**src/rtl/fp16_pkg.sv**
```systemverilog
// Shared fp16 definitions for the multiplier arbiter and its clients.
package fp16_pkg;

  localparam int FP_W = 16;

  typedef logic [FP_W-1:0] fp16_t;

  localparam fp16_t FP16_ONE = 16'h3C00;
  localparam fp16_t FP16_TWO = 16'h4000;

endpackage

```
**src/rtl/rr_arbiter.sv**
```systemverilog
// Generic round-robin arbiter: searches upward from an internal pointer with
// wrap, returns a one-hot grant plus its index, and moves the pointer one past
// the winner only when the caller strobes i_advance.
module rr_arbiter #(
  parameter int NUM_REQ = 4,
  parameter int IDX_W   = $clog2(NUM_REQ)
) (
  input  logic               clk,
  input  logic               rst,
  input  logic [NUM_REQ-1:0] i_req,
  input  logic               i_advance,
  output logic [NUM_REQ-1:0] o_grant,
  output logic [IDX_W-1:0]   o_grant_idx
);

  logic [IDX_W-1:0] r_ptr;
  logic [IDX_W-1:0] w_cand;
  logic             w_found;

  // Modulo-NUM_REQ add that also works when NUM_REQ is not a power of two.
  function automatic int wrap_idx(input int base, input int off);
    int sum;
    sum = base + off;
    return (sum >= NUM_REQ) ? sum - NUM_REQ : sum;
  endfunction

  // Priority search starting at r_ptr; the first requesting slot wins.
  always_comb begin
    // NOTE: every output gets a default before the loop so no path leaves a
    // value unassigned, which would otherwise infer a latch.
    o_grant     = '0;
    o_grant_idx = '0;
    w_cand      = '0;
    w_found     = 1'b0;
    for (int k = 0; k < NUM_REQ; k++) begin
      w_cand = IDX_W'(wrap_idx(int'(r_ptr), k));
      if (!w_found && i_req[w_cand]) begin
        w_found          = 1'b1;
        o_grant[w_cand]  = 1'b1;
        o_grant_idx      = w_cand;
      end
    end
  end

  // Pointer moves one past the winner, and only on an actual grant.
  always_ff @(posedge clk or posedge rst) begin
    // NOTE: state registers use non-blocking assignment so every flop samples
    // pre-edge values regardless of statement order.
    if (rst) begin
      r_ptr <= '0;
    end else if (i_advance) begin
      r_ptr <= IDX_W'(wrap_idx(int'(o_grant_idx), 1));
    end
  end

endmodule

```
**src/rtl/fp16_mul_arbiter.sv**
```systemverilog
// Shares one fixed-latency fp16 multiplier among NUM_REQ requesters. Grants
// round-robin, drives the multiplier operands, carries the requester tag
// alongside the multiplier pipeline and parks each result in a per-requester
// response register until the requester consumes it.
module fp16_mul_arbiter
  import fp16_pkg::*;
#(
  parameter int NUM_REQ     = 4,
  parameter int MUL_LATENCY = 1,
  parameter int FP_W        = fp16_pkg::FP_W
) (
  input  logic                    clk,
  input  logic                    rst,
  input  logic [NUM_REQ-1:0]      req_valid,
  output logic [NUM_REQ-1:0]      req_ready,
  input  logic [NUM_REQ*FP_W-1:0] req_a,
  input  logic [NUM_REQ*FP_W-1:0] req_b,
  output logic [NUM_REQ-1:0]      rsp_valid,
  input  logic [NUM_REQ-1:0]      rsp_ready,
  output logic [NUM_REQ*FP_W-1:0] rsp_data,
  output logic [FP_W-1:0]         mul_in1,
  output logic [FP_W-1:0]         mul_in2,
  input  logic [FP_W-1:0]         mul_result,
  output logic                    idle
);

  localparam int TAG_W = $clog2(NUM_REQ);

  logic [NUM_REQ-1:0]                r_busy;
  logic [NUM_REQ-1:0]                w_elig;
  logic [NUM_REQ-1:0]                w_grant;
  logic [TAG_W-1:0]                  w_grant_idx;
  logic                              w_accept;
  logic [NUM_REQ-1:0]                w_rsp_hs;
  logic [NUM_REQ-1:0][FP_W-1:0]      w_req_a;
  logic [NUM_REQ-1:0][FP_W-1:0]      w_req_b;
  logic [MUL_LATENCY-1:0]            r_pipe_vld;
  logic [MUL_LATENCY-1:0][TAG_W-1:0] r_pipe_tag;
  logic                              w_cap_vld;
  logic [TAG_W-1:0]                  w_cap_tag;
  logic [NUM_REQ-1:0]                r_rsp_valid;
  logic [NUM_REQ-1:0][FP_W-1:0]      r_rsp_data;

  assign w_req_a = req_a;
  assign w_req_b = req_b;

  // A requester with a result pending or in flight may not issue again; reset
  // also masks eligibility so req_ready drops the moment rst rises.
  assign w_elig   = req_valid & ~r_busy & {NUM_REQ{~rst}};
  assign w_accept = |w_grant;
  assign w_rsp_hs = r_rsp_valid & rsp_ready;

  rr_arbiter #(
    .NUM_REQ (NUM_REQ),
    .IDX_W   (TAG_W)
  ) u_rr_arbiter (
    .clk         (clk),
    .rst         (rst),
    .i_req       (w_elig),
    .i_advance   (w_accept),
    .o_grant     (w_grant),
    .o_grant_idx (w_grant_idx)
  );

  assign req_ready = w_grant;

  // Operand mux: the granted requester's operands, zero when nothing issues.
  always_comb begin
    mul_in1 = '0;
    mul_in2 = '0;
    if (w_accept) begin
      mul_in1 = w_req_a[w_grant_idx];
      mul_in2 = w_req_b[w_grant_idx];
    end
  end

  // Busy is set on issue and cleared by the response handshake; the two never
  // coincide for one requester because issue requires busy to be clear.
  always_ff @(posedge clk or posedge rst) begin
    if (rst) begin
      r_busy <= '0;
    end else begin
      r_busy <= (r_busy | w_grant) & ~w_rsp_hs;
    end
  end

  // Tag pipeline mirrors the multiplier depth; it never stalls.
  always_ff @(posedge clk or posedge rst) begin
    if (rst) begin
      r_pipe_vld <= '0;
      r_pipe_tag <= '0;
    end else begin
      r_pipe_vld[0] <= w_accept;
      r_pipe_tag[0] <= w_grant_idx;
      for (int s = 1; s < MUL_LATENCY; s++) begin
        r_pipe_vld[s] <= r_pipe_vld[s-1];
        r_pipe_tag[s] <= r_pipe_tag[s-1];
      end
    end
  end

  assign w_cap_vld = r_pipe_vld[MUL_LATENCY-1];
  assign w_cap_tag = r_pipe_tag[MUL_LATENCY-1];

  // Response slots: capture the multiplier output for the tag leaving the
  // pipeline, clear valid on handshake; data holds until overwritten.
  always_ff @(posedge clk or posedge rst) begin
    if (rst) begin
      r_rsp_valid <= '0;
      // NOTE: the result registers are data storage but are still reset, so no
      // stale value from before reset can ever be presented.
      r_rsp_data  <= '0;
    end else begin
      r_rsp_valid <= r_rsp_valid & ~w_rsp_hs;
      if (w_cap_vld) begin
        r_rsp_valid[w_cap_tag] <= 1'b1;
        r_rsp_data[w_cap_tag]  <= mul_result;
      end
    end
  end

  assign rsp_valid = r_rsp_valid;
  assign rsp_data  = r_rsp_data;
  assign idle      = ~|r_busy;

endmodule

```
**config.mk**
```make
export PLATFORM = ihp-sg13g2
export DESIGN_NAME = fp16_mul_arbiter
export DESIGN_NICKNAME = d
export VERILOG_FILES = /design/src/rtl/fp16_pkg.sv /design/src/rtl/rr_arbiter.sv /design/src/rtl/fp16_mul_arbiter.sv
export SDC_FILE = /design/constraint.sdc
export NUM_CORES = 1
export LEC_CHECK = 0
export ABC_AREA = 1
export ABC_CLOCK_PERIOD_IN_PS = 2500
export BUFFER_PORTS_ARGS = -buffer_cell sg13g2_buf_1
export CAP_MARGIN = 10
export CORE_AREA = 18 18 167 170
export CTS_CLUSTER_DIAMETER = 50
export CTS_CLUSTER_SIZE = 7
export DETAILED_ROUTE_END_ITERATION = 10
export DIE_AREA = 0 0 185 188
export HOLD_SLACK_MARGIN = 0.03
export PLACE_DENSITY = 0.69
export SLEW_MARGIN = 20
export SYNTH_ARGS = -nofsm -noshare
export SYNTH_HDL_FRONTEND = slang
export SYNTH_HIERARCHICAL = 1
export SYNTH_SLANG_ARGS = --single-unit
```
**constraint.sdc**
```tcl
create_clock -name clk -period 2.5 [get_ports clk]
set_input_delay 0.375 -clock clk [delete_from_list [all_inputs] [get_ports clk]]
set_output_delay 0.375 -clock clk [all_outputs]
set_load 0.05 [all_outputs]
```
==> results of run 1 <==
## cells in the final DEF (no fill, tap or decap), types with 2 or more instances in the layout
cell type / instances
nor3_2: 5
a21oi_2: 33
nand2_1: 184
nor2b_1: 34
dfrbpq_2: 2
a22oi_1: 2
inv_1: 107
buf_16: 16
dfrbpq_1: 75
a21oi_1: 6
buf_8: 38
nand3_1: 40
nand4_1: 2
buf_4: 8
buf_1: 276
nor2_1: 46
inv_2: 2
nand2b_1: 32
nand2_2: 11
buf_2: 16
o21ai_1: 70
## sequential cells by signal, summed over array words and instances, names as in the netlist
name and cells:
r_busy 4, u_rr_arbiter/r_ptr 2, rsp_data 64, r_pipe_tag 2
rsp_valid 4, r_pipe_vld 1
## layer usage
| metal | up-vias | wire length [µm] | share of wire, % |
|---|---|---|---|
| Metal1 | 2841 | - | - |
| Metal2 | 2403 | 13300 | 53 |
| Metal3 | 84 | 11300 | 45 |
| Metal4 | 0 | 564 | 2.2 |
| Metal5 | - | 0 | 0 |
## worst register-to-register path, stage delays in order, from the launching register on
cell and delay [ns]:
dfrbpq_1 0.20, nor3_2 0.16, inv_1 0.06, nand2_1 0.06, nand2_1 0.06, nand2_1 0.07
nor2b_1 0.13, nand2_1 0.08, nor2_1 0.06, nor2_1 0.06, nand2_2 0.05, inv_1 0.06
nor4_2 0.19, buf_1 0.12, inv_1 0.07, inv_1 0.04, nor3_1 0.05, a21oi_2 0.06
## cell type report
class	instances	area (µm²)	area share, %
Multi-Input combinational cell	472	4140	33.3
Sequential cell	77	3780	30.4
Clock buffer	17	749	6.03
Clock inverter	3	16.3	0.131
Timing Repair Buffer	337	3140	25.2
Inverter	108	610	4.91
## worst max-delay path by stage
stage          cells past startpoint     endpoint
5_1_grt                           17  mul_in1[13]
4_1_cts                           17   mul_in1[9]
2_1_floorplan                     12   mul_in1[0]
3_3_place_gp                      16   mul_in1[6]
3_5_place_dp                      18   mul_in1[9]
6_report                          16  mul_in1[10]
## cell usage after synthesis
library cell and instances:
nor4_1 1, buf_2 20, inv_1 106, dfrbpq_1 77, xnor2_1 1, nand4_1 2, inv_2 1, inv_4 1
buf_4 9, nor2b_2 1, xor2_1 1, nand2b_1 32, nand2_2 8, a21oi_1 38, o21ai_1 70, a22oi_1 2
buf_1 7, buf_8 4, nor2_1 47, nor4_2 1, nor3_1 5, nand2_1 187, nand3_1 40, nor3_2 1
a21oi_2 1, nor2b_1 34
## repair_timing
item / 4_1_cts / 5_1_grt
setup buffers: 0 / 1
resized for setup: 0 / 30
setup endpoints to repair: 0 / 32
## cells by family after synthesis
| family | share of synthesized area, % |
|---|---|
| AOI/OAI and AO/OA | 11.6 |
| xor gates and xnor gates | 0.332 |
| buffers and inverters | 12.0 |
| DFF | 43.1 |
| and+or+nand+nor | 32.9 |
## metrics by stage
stage	instance area, µm²	setup TNS [ns]	worst slack [ns]	hold slack [ns]
3_3_place_gp	11500	0	0.116	0.269
4_1_cts	12300	0	0.0761	0.240
6_report	12400	0	0.188	0.247
2_1_floorplan	8960	-2.49	-0.0836	0.286
3_5_place_dp	11500	0	0.0844	0.279
5_1_grt	12400	-0.0127	-0.00437	0.240
==> impl_metrics.env, run 1 <==
export IMPL_status="complete, but fails checks"
export IMPL_ys_ff_latch=77
export IMPL_yosys_area_top_type="dfrbpq_1"
export IMPL_grt_max_degree=17
export IMPL_finalWorstPathRequiredPeriod_ns=2.31
export IMPL_synth_area_um2=8750
export IMPL_timing_critical_path_buf_inv=5
export IMPL_setup_viol=0
export IMPL_reg2reg_depth=17
export IMPL_placedCellCount=993
export IMPL_drt_total_wl_um=25100
export IMPL_vias=5328
export IMPL_die_area_um2=34800
export IMPL_hold_viol=0
export IMPL_io_buffers=258
export IMPL_clockBufferDepth=2
export IMPL_critPathMaxStageDelay_ns=0.20
export IMPL_rsz0062_at_grt="yes"
export IMPL_postCtsHoldBufs=0
export IMPL_crit_fanout=7
export IMPL_timing_final_crit_share_pct=92.5
export IMPL_synth_nets=851
export IMPL_detailed_place_hpwl_um=21300
export IMPL_antenna_found_initial=0
export IMPL_coreArea_um2=21900
export IMPL_ios=259
export IMPL_maxCapViolations=0
export IMPL_first_global_vias=5570
export IMPL_cp_cell_sequence="nor3_2 > inv_1 > nand2_1 > nand2_1 > nand2_1 > nor2b_1 > nand2_1 > nor2_1 > nor2_1 > nand2_2 > inv_1 > nor4_2 > buf_8 > buf_4 > a21oi_2 > buf_8"
export IMPL_start_kind="flip-flop"
export IMPL_grt_total_usage_pct=9.59
export IMPL_clock_fmax_mhz=433
export IMPL_cts_tree="done"
export IMPL_n_antenna_cell=0
export IMPL_ctsRootBufferMaster="buf_8"
export IMPL_cp_common_cell="nand2_1"
export IMPL_grt_metal4_usage_pct=0.0880
export IMPL_fin_cells=1014
export IMPL_hold_class="in2reg"
export IMPL_start_util_pct=40.0
export IMPL_syn_instance_count=697
export IMPL_drt_initial_drc_count=240
export IMPL_required_ns=2.12
export IMPL_drtAntennaViolNets=0
export IMPL_drv_fanout=1
export IMPL_avgRoutedWirePerCell_um=24.7
export IMPL_r2r_end="u_rr_arbiter/r_ptr[1]"
export IMPL_final_max_slew_violation_count=0
export IMPL_worst_pin_slew_ns=0.266
export IMPL_crit_start="r_busy[3]"
export IMPL_critPathKind="reg2out"
export IMPL_cts_sinks=77
export IMPL_synthTopCellsByArea="dfrbpq_1, nand2_1, o21ai_1"
export IMPL_tap_cells=0
export IMPL_slew_headroom_pct=89.4
export IMPL_worst_hold_path_endpoint="rsp_valid[1]"
export IMPL_grt_overflow_total=0
export IMPL_synth_distinct_cells=26
export IMPL_cts_htree_levels=4
export IMPL_final_core_util_pct=56.8
export IMPL_synth_seq_area_share_pct=43.1
export IMPL_reg2reg_from="r_busy[3]"
export IMPL_rows=39
export IMPL_yosys_warnings=4
export IMPL_nets=1167
export IMPL_yosysTopAreaCellShare_pct=43.1
export IMPL_cp_top_family="simple AND/OR/NAND/NOR gates"
export IMPL_globalRoute_busiestLayer="Metal2"
export IMPL_crit_path_end_kind="output port"
export IMPL_synthToLayoutAreaGrowth_pct=42.1
export IMPL_die_x_um=185
export IMPL_numCtsBuffers=17
export IMPL_violations="max-fanout violations"
export IMPL_fillers=1244
export IMPL_holdPathStages=2
export IMPL_grt_util_metal2_pct=23.7
export IMPL_hold_path_startpoint="rsp_ready[1]"
export IMPL_worstPathArrival_ns=1.94
export IMPL_vias_per_cell=5.25
export IMPL_avgSynthCellArea_um2=12.5
export IMPL_dieHeight_um=188
export IMPL_use_metal3_pct=15.3
export IMPL_final_layout_size_suffix_gt1_share_pct=13.4
export IMPL_worstSkewPairLatency_ns=0.29
export IMPL_r2r_slack_ns=0.79
export IMPL_gp_congestion=0.635
export IMPL_drc=0
export IMPL_slowest_stage="dfrbpq_1"
export IMPL_grt_pass1_wl_um=38100
export IMPL_fin_skew_ns=0.00548
export IMPL_clk_pin_slew_ns=0.03
export IMPL_dr_pass1_iters=4
Power of run 1 is not shown: default switching activity piles up to over one toggle a cycle in this logic, so the estimate is an artifact.
==> run 2: changes to the inputs <==
--- a/config.mk
+++ b/config.mk
@@ -5,17 +5,16 @@
 export SDC_FILE = /design/constraint.sdc
 export NUM_CORES = 1
 export LEC_CHECK = 0
-export ABC_AREA = 1
 export ABC_CLOCK_PERIOD_IN_PS = 2500
 export BUFFER_PORTS_ARGS = -buffer_cell sg13g2_buf_1
 export CAP_MARGIN = 10
-export CORE_AREA = 18 18 167 170
+export CORE_AREA = 18 18 156 159
 export CTS_CLUSTER_DIAMETER = 50
 export CTS_CLUSTER_SIZE = 7
 export DETAILED_ROUTE_END_ITERATION = 10
-export DIE_AREA = 0 0 185 188
+export DIE_AREA = 0 0 174 177
 export HOLD_SLACK_MARGIN = 0.03
-export PLACE_DENSITY = 0.69
+export PLACE_DENSITY = 0.71
 export SLEW_MARGIN = 20
 export SYNTH_ARGS = -nofsm -noshare
 export SYNTH_HDL_FRONTEND = slang
==> run 2 against run 1 <==
  * The flow still finishes with violations (max-fanout violations)
  * Routed wire length down 19%
  * Sequential share of layout area up 5.4 points
  * Highest routed layer unchanged
  * Non-clock buffer count decreased by 31
  * Maximum frequency down 3.1%
  * Synthesized cell count shrank 58%
  * Clock skew shrank 0.0021 ns
  * Design area down 15%
  * Critical endpoint is now mul_in2[11]
  * Critical path type is now in2out
==> impl_metrics.env, run 2 <==
export IMPL_grt_pass1_wl_um=30100
export IMPL_rsz0062_at_grt="no"
export IMPL_largest_reg_flops=64
export IMPL_reg2reg_depth=12
export IMPL_cts_sinks=77
export IMPL_vias=3450
export IMPL_timing_final_crit_share_pct=95.4
export IMPL_setup_ws_ns=0.115
export IMPL_n_antenna_cell=0
export IMPL_multiInputGateArea_um2=3240
export IMPL_setup_viol=0
export IMPL_final_layout_size_suffix_gt1_share_pct=9.97
export IMPL_grt_max_degree=17
export IMPL_yosys_area_top_type="dfrbpq_1"
export IMPL_synth_area_um2=7420
export IMPL_ys_ff_latch=77
export IMPL_slew_headroom_pct=80.4
export IMPL_p_per_area_nw_per_um2=661
export IMPL_rows=37
export IMPL_synthMostInstantiatedCell="dfrbpq_1"
export IMPL_dieHeight_um=177
export IMPL_numCtsBuffers=17
export IMPL_holdPathStages=2
export IMPL_cts_htree_levels=4
export IMPL_synthTopCellsByArea="dfrbpq_1, mux4_1, mux2_1"
export IMPL_worstPathArrival_ns=2.01
export IMPL_hold_viol=0
export IMPL_peakVddDrop_mv=6.54
export IMPL_synthToLayoutAreaGrowth_pct=42.0
export IMPL_detailed_place_hpwl_um=17500
export IMPL_crit_path_end_kind="output port"
export IMPL_worstSkewPairLatency_ns=0.29
export IMPL_layout_commonest_cell="buf_1"
export IMPL_critPathKind="in2out"
export IMPL_synth_nets=449
export IMPL_clockBufferDepth=2
export IMPL_hold_ws_ns=0.241
export IMPL_p_leak_nw=642
export IMPL_fin_setup_tns_ns=0
export IMPL_drv_fanout=1
export IMPL_r2r_slack_ns=0.80
export IMPL_violations="max-fanout violations"
export IMPL_final_max_slew_violation_count=0
export IMPL_start_kind="input pin"
export IMPL_fillers=984
export IMPL_die_area_um2=30800
export IMPL_start_util_pct=38.5
export IMPL_maxCapViolations=0
export IMPL_grt_total_usage_pct=8.80
export IMPL_mostFrequentLayoutCells="buf_1, dfrbpq_1, mux2_1"
export IMPL_first_global_vias=3862
export IMPL_place_ws_ns=0.101
export IMPL_crit_fanout=8
export IMPL_yosys_warnings=4
export IMPL_synth_seq_area_share_pct=50.9
export IMPL_finalWorstPathRequiredPeriod_ns=2.39
export IMPL_die_x_um=174
export IMPL_avgRoutedWirePerCell_um=33.6
export IMPL_io_buffers=258
export IMPL_drt_total_wl_um=20200
export IMPL_antenna_found_initial=0
export IMPL_ios=259
export IMPL_ctsRootBufferMaster="buf_8"
export IMPL_tap_cells=0
export IMPL_vias_per_cell=5.73
export IMPL_drt_initial_drc_count=139
export IMPL_drc=0
export IMPL_dr_pass1_iters=4
export IMPL_synth_ff_type="dfrbpq_1"
export IMPL_nets=755
export IMPL_hold_class="in2reg"
export IMPL_grt_overflow_total=0
export IMPL_gp_congestion=0.672
export IMPL_cts_tree="done"
export IMPL_fin_skew_ns=0.00338
export IMPL_clock_fmax_mhz=419
export IMPL_status="complete, but fails checks"
export IMPL_worst_pin_slew_ns=0.493
export IMPL_postCtsHoldBufs=0
export IMPL_yosysTopAreaCellShare_pct=50.9
export IMPL_required_ns=2.12
export IMPL_avgSynthCellArea_um2=25.1
export IMPL_drtAntennaViolNets=0
export IMPL_syn_instance_count=295
export IMPL_clk_pin_slew_ns=0.03
export IMPL_synth_distinct_cells=24
export IMPL_register_area_um2=3770
export IMPL_coreArea_um2=19300
export IMPL_ys_top_cells_by_count="dfrbpq_1, mux2_1, mux4_1, nor2b_1, inv_1"
[run 2: cell count changes after synthesis, moves of 8 or more]
cell	change
nand2_2	-8
o21ai_1	-62
nor2_1	-38
a21oi_1	-28
inv_1	-92
nand2b_1	-25
nand2_1	-185
buf_2	-14
mux4_1	+32
nand3_1	-39
mux2_1	+64
[run 2: critical path: stages]
cell and delay, ns:
buf_1 0.12, nor3_1 0.24, inv_1 0.12, a221oi_1 0.25, buf_4 0.20, buf_1 0.18, mux4_1 0.27, nor2b_1 0.08
buf_1 0.18
[run 2: stage by stage]
step           util (%)  std cells  power (W)  cell area, µm²
6_report           54.6        602    0.00696           10500
5_1_grt            54.6        602    0.00722           10500
4_1_cts            54.5        600    0.00700           10500
3_5_place_dp       50.5        580    0.00563            9730
3_3_place_gp       50.5        580    0.00557            9730
2_1_floorplan         -        295    0.00480            7420
[run 2: where the power goes]
part / internal [W] / total (W) / switching [W]
logic: 0.00113 / 0.00292 / 0.00178
registers: 0.00247 / 0.00269 / 0.000222
clock network: 0.000959 / 0.00135 / 0.000395
[run 2: cells by family after synthesis]
group / Yosys count / share of synthesized area (%)
compound gates: 23 / 3.16
buf+inv: 33 / 5.65
flops: 77 / 50.9
mux: 96 / 32.1
simple gates: 66 / 8.22
[run 2: per-layer routing]
metal	vias up	track usage [%]	routed length, µm	part of all wire [%]
Metal1	1790	-	-	-
Metal2	1580	19.7	9100	45
Metal3	80	15.8	10600	52
Metal4	0	0.164	568	2.8
Metal5	-	0	0	0
[run 2: area by class of cell]
cell class / count / share of cell area [%]
timing repair buffer: 306 / 25.4
inverter: 14 / 0.724
clock buffer: 17 / 7.12
sequential: 77 / 35.8
multi-input combinational: 185 / 30.7
clock inverter: 3 / 0.155
[run 2: final timing paths]
kind                                    from               endpoint
worst max-delay path                     rst            mul_in2[11]
worst min-delay path            rsp_ready[1]           rsp_valid[1]
worst max register to register     r_busy[1]  u_rr_arbiter/r_ptr[1]
worst min register to register  rsp_valid[3]              r_busy[3]
max in group asynchronous                rst           rsp_data[60]
min in group asynchronous                rst  u_rr_arbiter/r_ptr[0]
[run 2: repair_timing]
| item | CTS | global route |
|---|---|---|
| resized for setup | 0 | 2 |
| endpoints found under the hold margin | 0 | 0 |
| endpoints found under the setup margin | 0 | 31 |
| setup buffers | 0 | 2 |
No activity file was read; power rests on OpenSTA's default activity.
==> run 3: changes to the inputs <==
--- a/config.mk
+++ b/config.mk
@@ -8,15 +8,14 @@
 export ABC_CLOCK_PERIOD_IN_PS = 2500
 export BUFFER_PORTS_ARGS = -buffer_cell sg13g2_buf_1
 export CAP_MARGIN = 10
-export CORE_AREA = 18 18 156 159
+export CORE_AREA = 18 18 155 158
 export CTS_CLUSTER_DIAMETER = 50
 export CTS_CLUSTER_SIZE = 7
 export DETAILED_ROUTE_END_ITERATION = 10
-export DIE_AREA = 0 0 174 177
+export DIE_AREA = 0 0 173 176
 export HOLD_SLACK_MARGIN = 0.03
 export PLACE_DENSITY = 0.71
 export SLEW_MARGIN = 20
 export SYNTH_ARGS = -nofsm -noshare
 export SYNTH_HDL_FRONTEND = slang
-export SYNTH_HIERARCHICAL = 1
 export SYNTH_SLANG_ARGS = --single-unit
==> run 3 against run 2 <==
  * The run still ends with max-fanout violations unresolved
  * Clock skew rose by 0.0044 ns
  * Clock power is 41% lower
  * Routed wire length rose by 9.4%
  * Count of clock-buffer cells in the layout unchanged
  * Design area decreased by 1.4%
  * Maximum frequency increased by 1.5%
  * Utilization rose by 1.3 points
  * Critical path depth is 2 higher
  * Non-clock buffer count increased by 12
  * Sequential cell count unchanged
  * Worst hold slack lost 0.054 ns
  * Combinational power rose by 11%
  * Critical path type is now reg2out
==> impl_metrics.env, run 3 <==
export IMPL_ios=259
export IMPL_tap_cells=0
export IMPL_clk_pin_slew_ns=0.03
export IMPL_peakVddDrop_mv=4.32
export IMPL_rows=36
export IMPL_register_area_um2=3770
export IMPL_synth_area_um2=7390
export IMPL_avgSynthCellArea_um2=19.1
export IMPL_grt_overflow_total=0
export IMPL_r2r_slack_ns=1.09
export IMPL_mostFrequentLayoutCells="buf_1, dfrbpq_1, mux2_1"
export IMPL_setup_viol=0
export IMPL_critPathKind="reg2out"
export IMPL_fin_cells=694
export IMPL_coreArea_um2=18600
export IMPL_synth_nets=542
export IMPL_drtAntennaViolNets=0
export IMPL_gp_congestion=0.664
export IMPL_drt_total_wl_um=22100
export IMPL_final_max_slew_violation_count=0
export IMPL_maxCapViolations=0
export IMPL_stdcell_area_um2=10400
export IMPL_synth_ff_type="dfrbpq_1"
export IMPL_multiInputGateArea_um2=3260
export IMPL_p_per_area_nw_per_um2=647
export IMPL_numCtsBuffers=17
export IMPL_crit_fanout=8
export IMPL_ctsRootBufferMaster="buf_4"
export IMPL_synthMostInstantiatedCell="dfrbpq_1"
export IMPL_first_global_vias=4397
export IMPL_drv_fanout=1
export IMPL_grt_pass1_wl_um=32900
export IMPL_fillers=985
export IMPL_clock_fmax_mhz=426
export IMPL_dr_pass1_iters=4
export IMPL_cts_sinks=77
export IMPL_yosysTopAreaCellShare_pct=51.0
export IMPL_cp_cell_sequence="buf_2 > o21ai_1 > a21oi_1 > a21o_1 > nor2_2 > inv_4 > buf_1 > buf_2 > a22oi_1 > a22oi_1 > buf_8"
export IMPL_final_layout_size_suffix_gt1_share_pct=9.65
export IMPL_metal4_wirelength_um=331
export IMPL_synthTopCellsByArea="dfrbpq_1, mux2_1, a22oi_1"
export IMPL_start_kind="flip-flop"
export IMPL_die_area_um2=30400
export IMPL_cts_htree_levels=4
export IMPL_ys_ff_latch=77
export IMPL_grt_total_usage_pct=9.76
export IMPL_avgRoutedWirePerCell_um=31.9
export IMPL_cts_tree="done"
export IMPL_required_ns=2.12
export IMPL_fin_skew_ns=0.00777
export IMPL_vias_per_cell=5.90
export IMPL_largest_reg_flops=64
export IMPL_wl_metal3_um=11800
export IMPL_detailed_place_hpwl_um=19000
export IMPL_postCtsHoldBufs=0
export IMPL_layout_commonest_cell="buf_1"
export IMPL_io_buffers=258
export IMPL_start_util_pct=39.8
export IMPL_hold_class="in2reg"
export IMPL_dieHeight_um=176
export IMPL_timing_final_crit_share_pct=94.0
export IMPL_yosys_warnings=1
export IMPL_n_antenna_cell=0
export IMPL_die_x_um=173
export IMPL_slew_headroom_pct=78.7
export IMPL_grt_max_degree=17
export IMPL_worst_pin_slew_ns=0.533
export IMPL_place_area_um2=9900
export IMPL_vias=4092
export IMPL_worstPathArrival_ns=1.97
export IMPL_nets=847
export IMPL_drc=0
export IMPL_synth_distinct_cells=26
export IMPL_finalWorstPathRequiredPeriod_ns=2.35
export IMPL_antenna_found_initial=0
export IMPL_yosys_area_top_type="dfrbpq_1"
export IMPL_p_leak_nw=591
export IMPL_critPathMaxStageDelay_ns=0.23
export IMPL_hold_viol=0
export IMPL_slowest_stage="dfrbpq_1"
export IMPL_violations="max-fanout violations"
export IMPL_drt_metal2_wl_um=9970
export IMPL_synthToLayoutAreaGrowth_pct=40.4
export IMPL_synth_seq_area_share_pct=51.0
export IMPL_syn_instance_count=388
export IMPL_status="complete, but fails checks"
export IMPL_placedCellCount=670
export IMPL_clockBufferDepth=2
export IMPL_ys_top_cells_by_count="dfrbpq_1, mux2_1, a22oi_1"
export IMPL_crit_path_end_kind="output port"
export IMPL_drt_initial_drc_count=195
export IMPL_worstSkewPairLatency_ns=0.34
## run 3: changes by cell type after synthesis, sizes merged, moves of 6 or more
cell and change:
inv -7, a22oi +47, nand3 +13, mux2 +10, nand2 +25, o21ai +6
mux4 -32, a21o +13, a21oi +31, buf +13, nor2b -32
## run 3: final timing paths
kind                                             from                    end  cells after the start
max in group asynchronous                         rst           rsp_data[12]                      8
worst max-delay path            u_rr_arbiter.r_ptr[0]            mul_in1[12]                     11
worst min-delay path                     rsp_ready[0]              r_busy[0]                      2
worst min register to register           rsp_valid[0]              r_busy[0]                      1
min in group asynchronous                         rst           rsp_valid[1]                      3
worst max register to register  u_rr_arbiter.r_ptr[0]  u_rr_arbiter.r_ptr[0]                      8
## run 3: layer usage
layer | share of wire [%] | GRT usage [%]
Metal2 | 45 | 21.8
Metal5 | 0.018 | 0
Metal4 | 1.5 | 0
Metal3 | 53 | 17.7
## run 3: cell families (layout without fill, tap and decap cells)
logic type      after synthesis  after routing  share of synthesized area (%)
simple gates                 79             79                           9.06
flops                        77             77                           51.0
mux                          74             74                           18.2
compound gates              119            119                           16.6
buf+inv                      39            345                           5.16
## run 3: timing repair
action | CTS | global route
setup endpoints to repair | 0 | 30
resized for setup | 0 | 7
setup buffers | 0 | 4
## run 3: cell type report
| cell class | instances | share of cell area (%) |
|---|---|---|
| Clock buffer | 17 | 3.78 |
| Clock inverter | 3 | 0.157 |
| Inverter | 7 | 0.472 |
| Multi-Input combinational cell | 272 | 31.4 |
| Sequential cell | 77 | 36.3 |
| Timing Repair Buffer | 318 | 27.8 |
## run 3: report_power, final
part           internal (W)  switching (W)  total, W
Combinational       0.00120        0.00205   0.00325
Clock              0.000486       0.000309  0.000796
Sequential          0.00246       0.000216   0.00267
Total               0.00414        0.00257   0.00672
## run 3: stage by stage
| step | hold slack (ns) | power, W | utilization (%) | setup TNS (ns) | worst slack [ns] |
|---|---|---|---|---|---|
| global placement | 0.269 | 0.00586 | 53.4 | 0 | 0.238 |
| CTS | 0.173 | 0.00673 | 55.6 | 0 | 0.0204 |
| detailed placement | 0.281 | 0.00592 | 53.4 | 0 | 0.171 |
| global route | 0.167 | 0.00699 | 55.9 | -0.00240 | -0.00240 |
| finish | 0.187 | 0.00672 | 55.9 | 0 | 0.151 |
| floorplan | 0.290 | 0.00478 | - | 0 | 0.0592 |
## run 3: critical path, delay by kind of cell, from the launching register on
kind / cells / cell delay (ns)
flip-flops: 1 / 0.23
buffers and inverters: 5 / 0.62
AND/OR/NAND/NOR: 1 / 0.14
AO/OA/AOI/OAI: 5 / 0.64
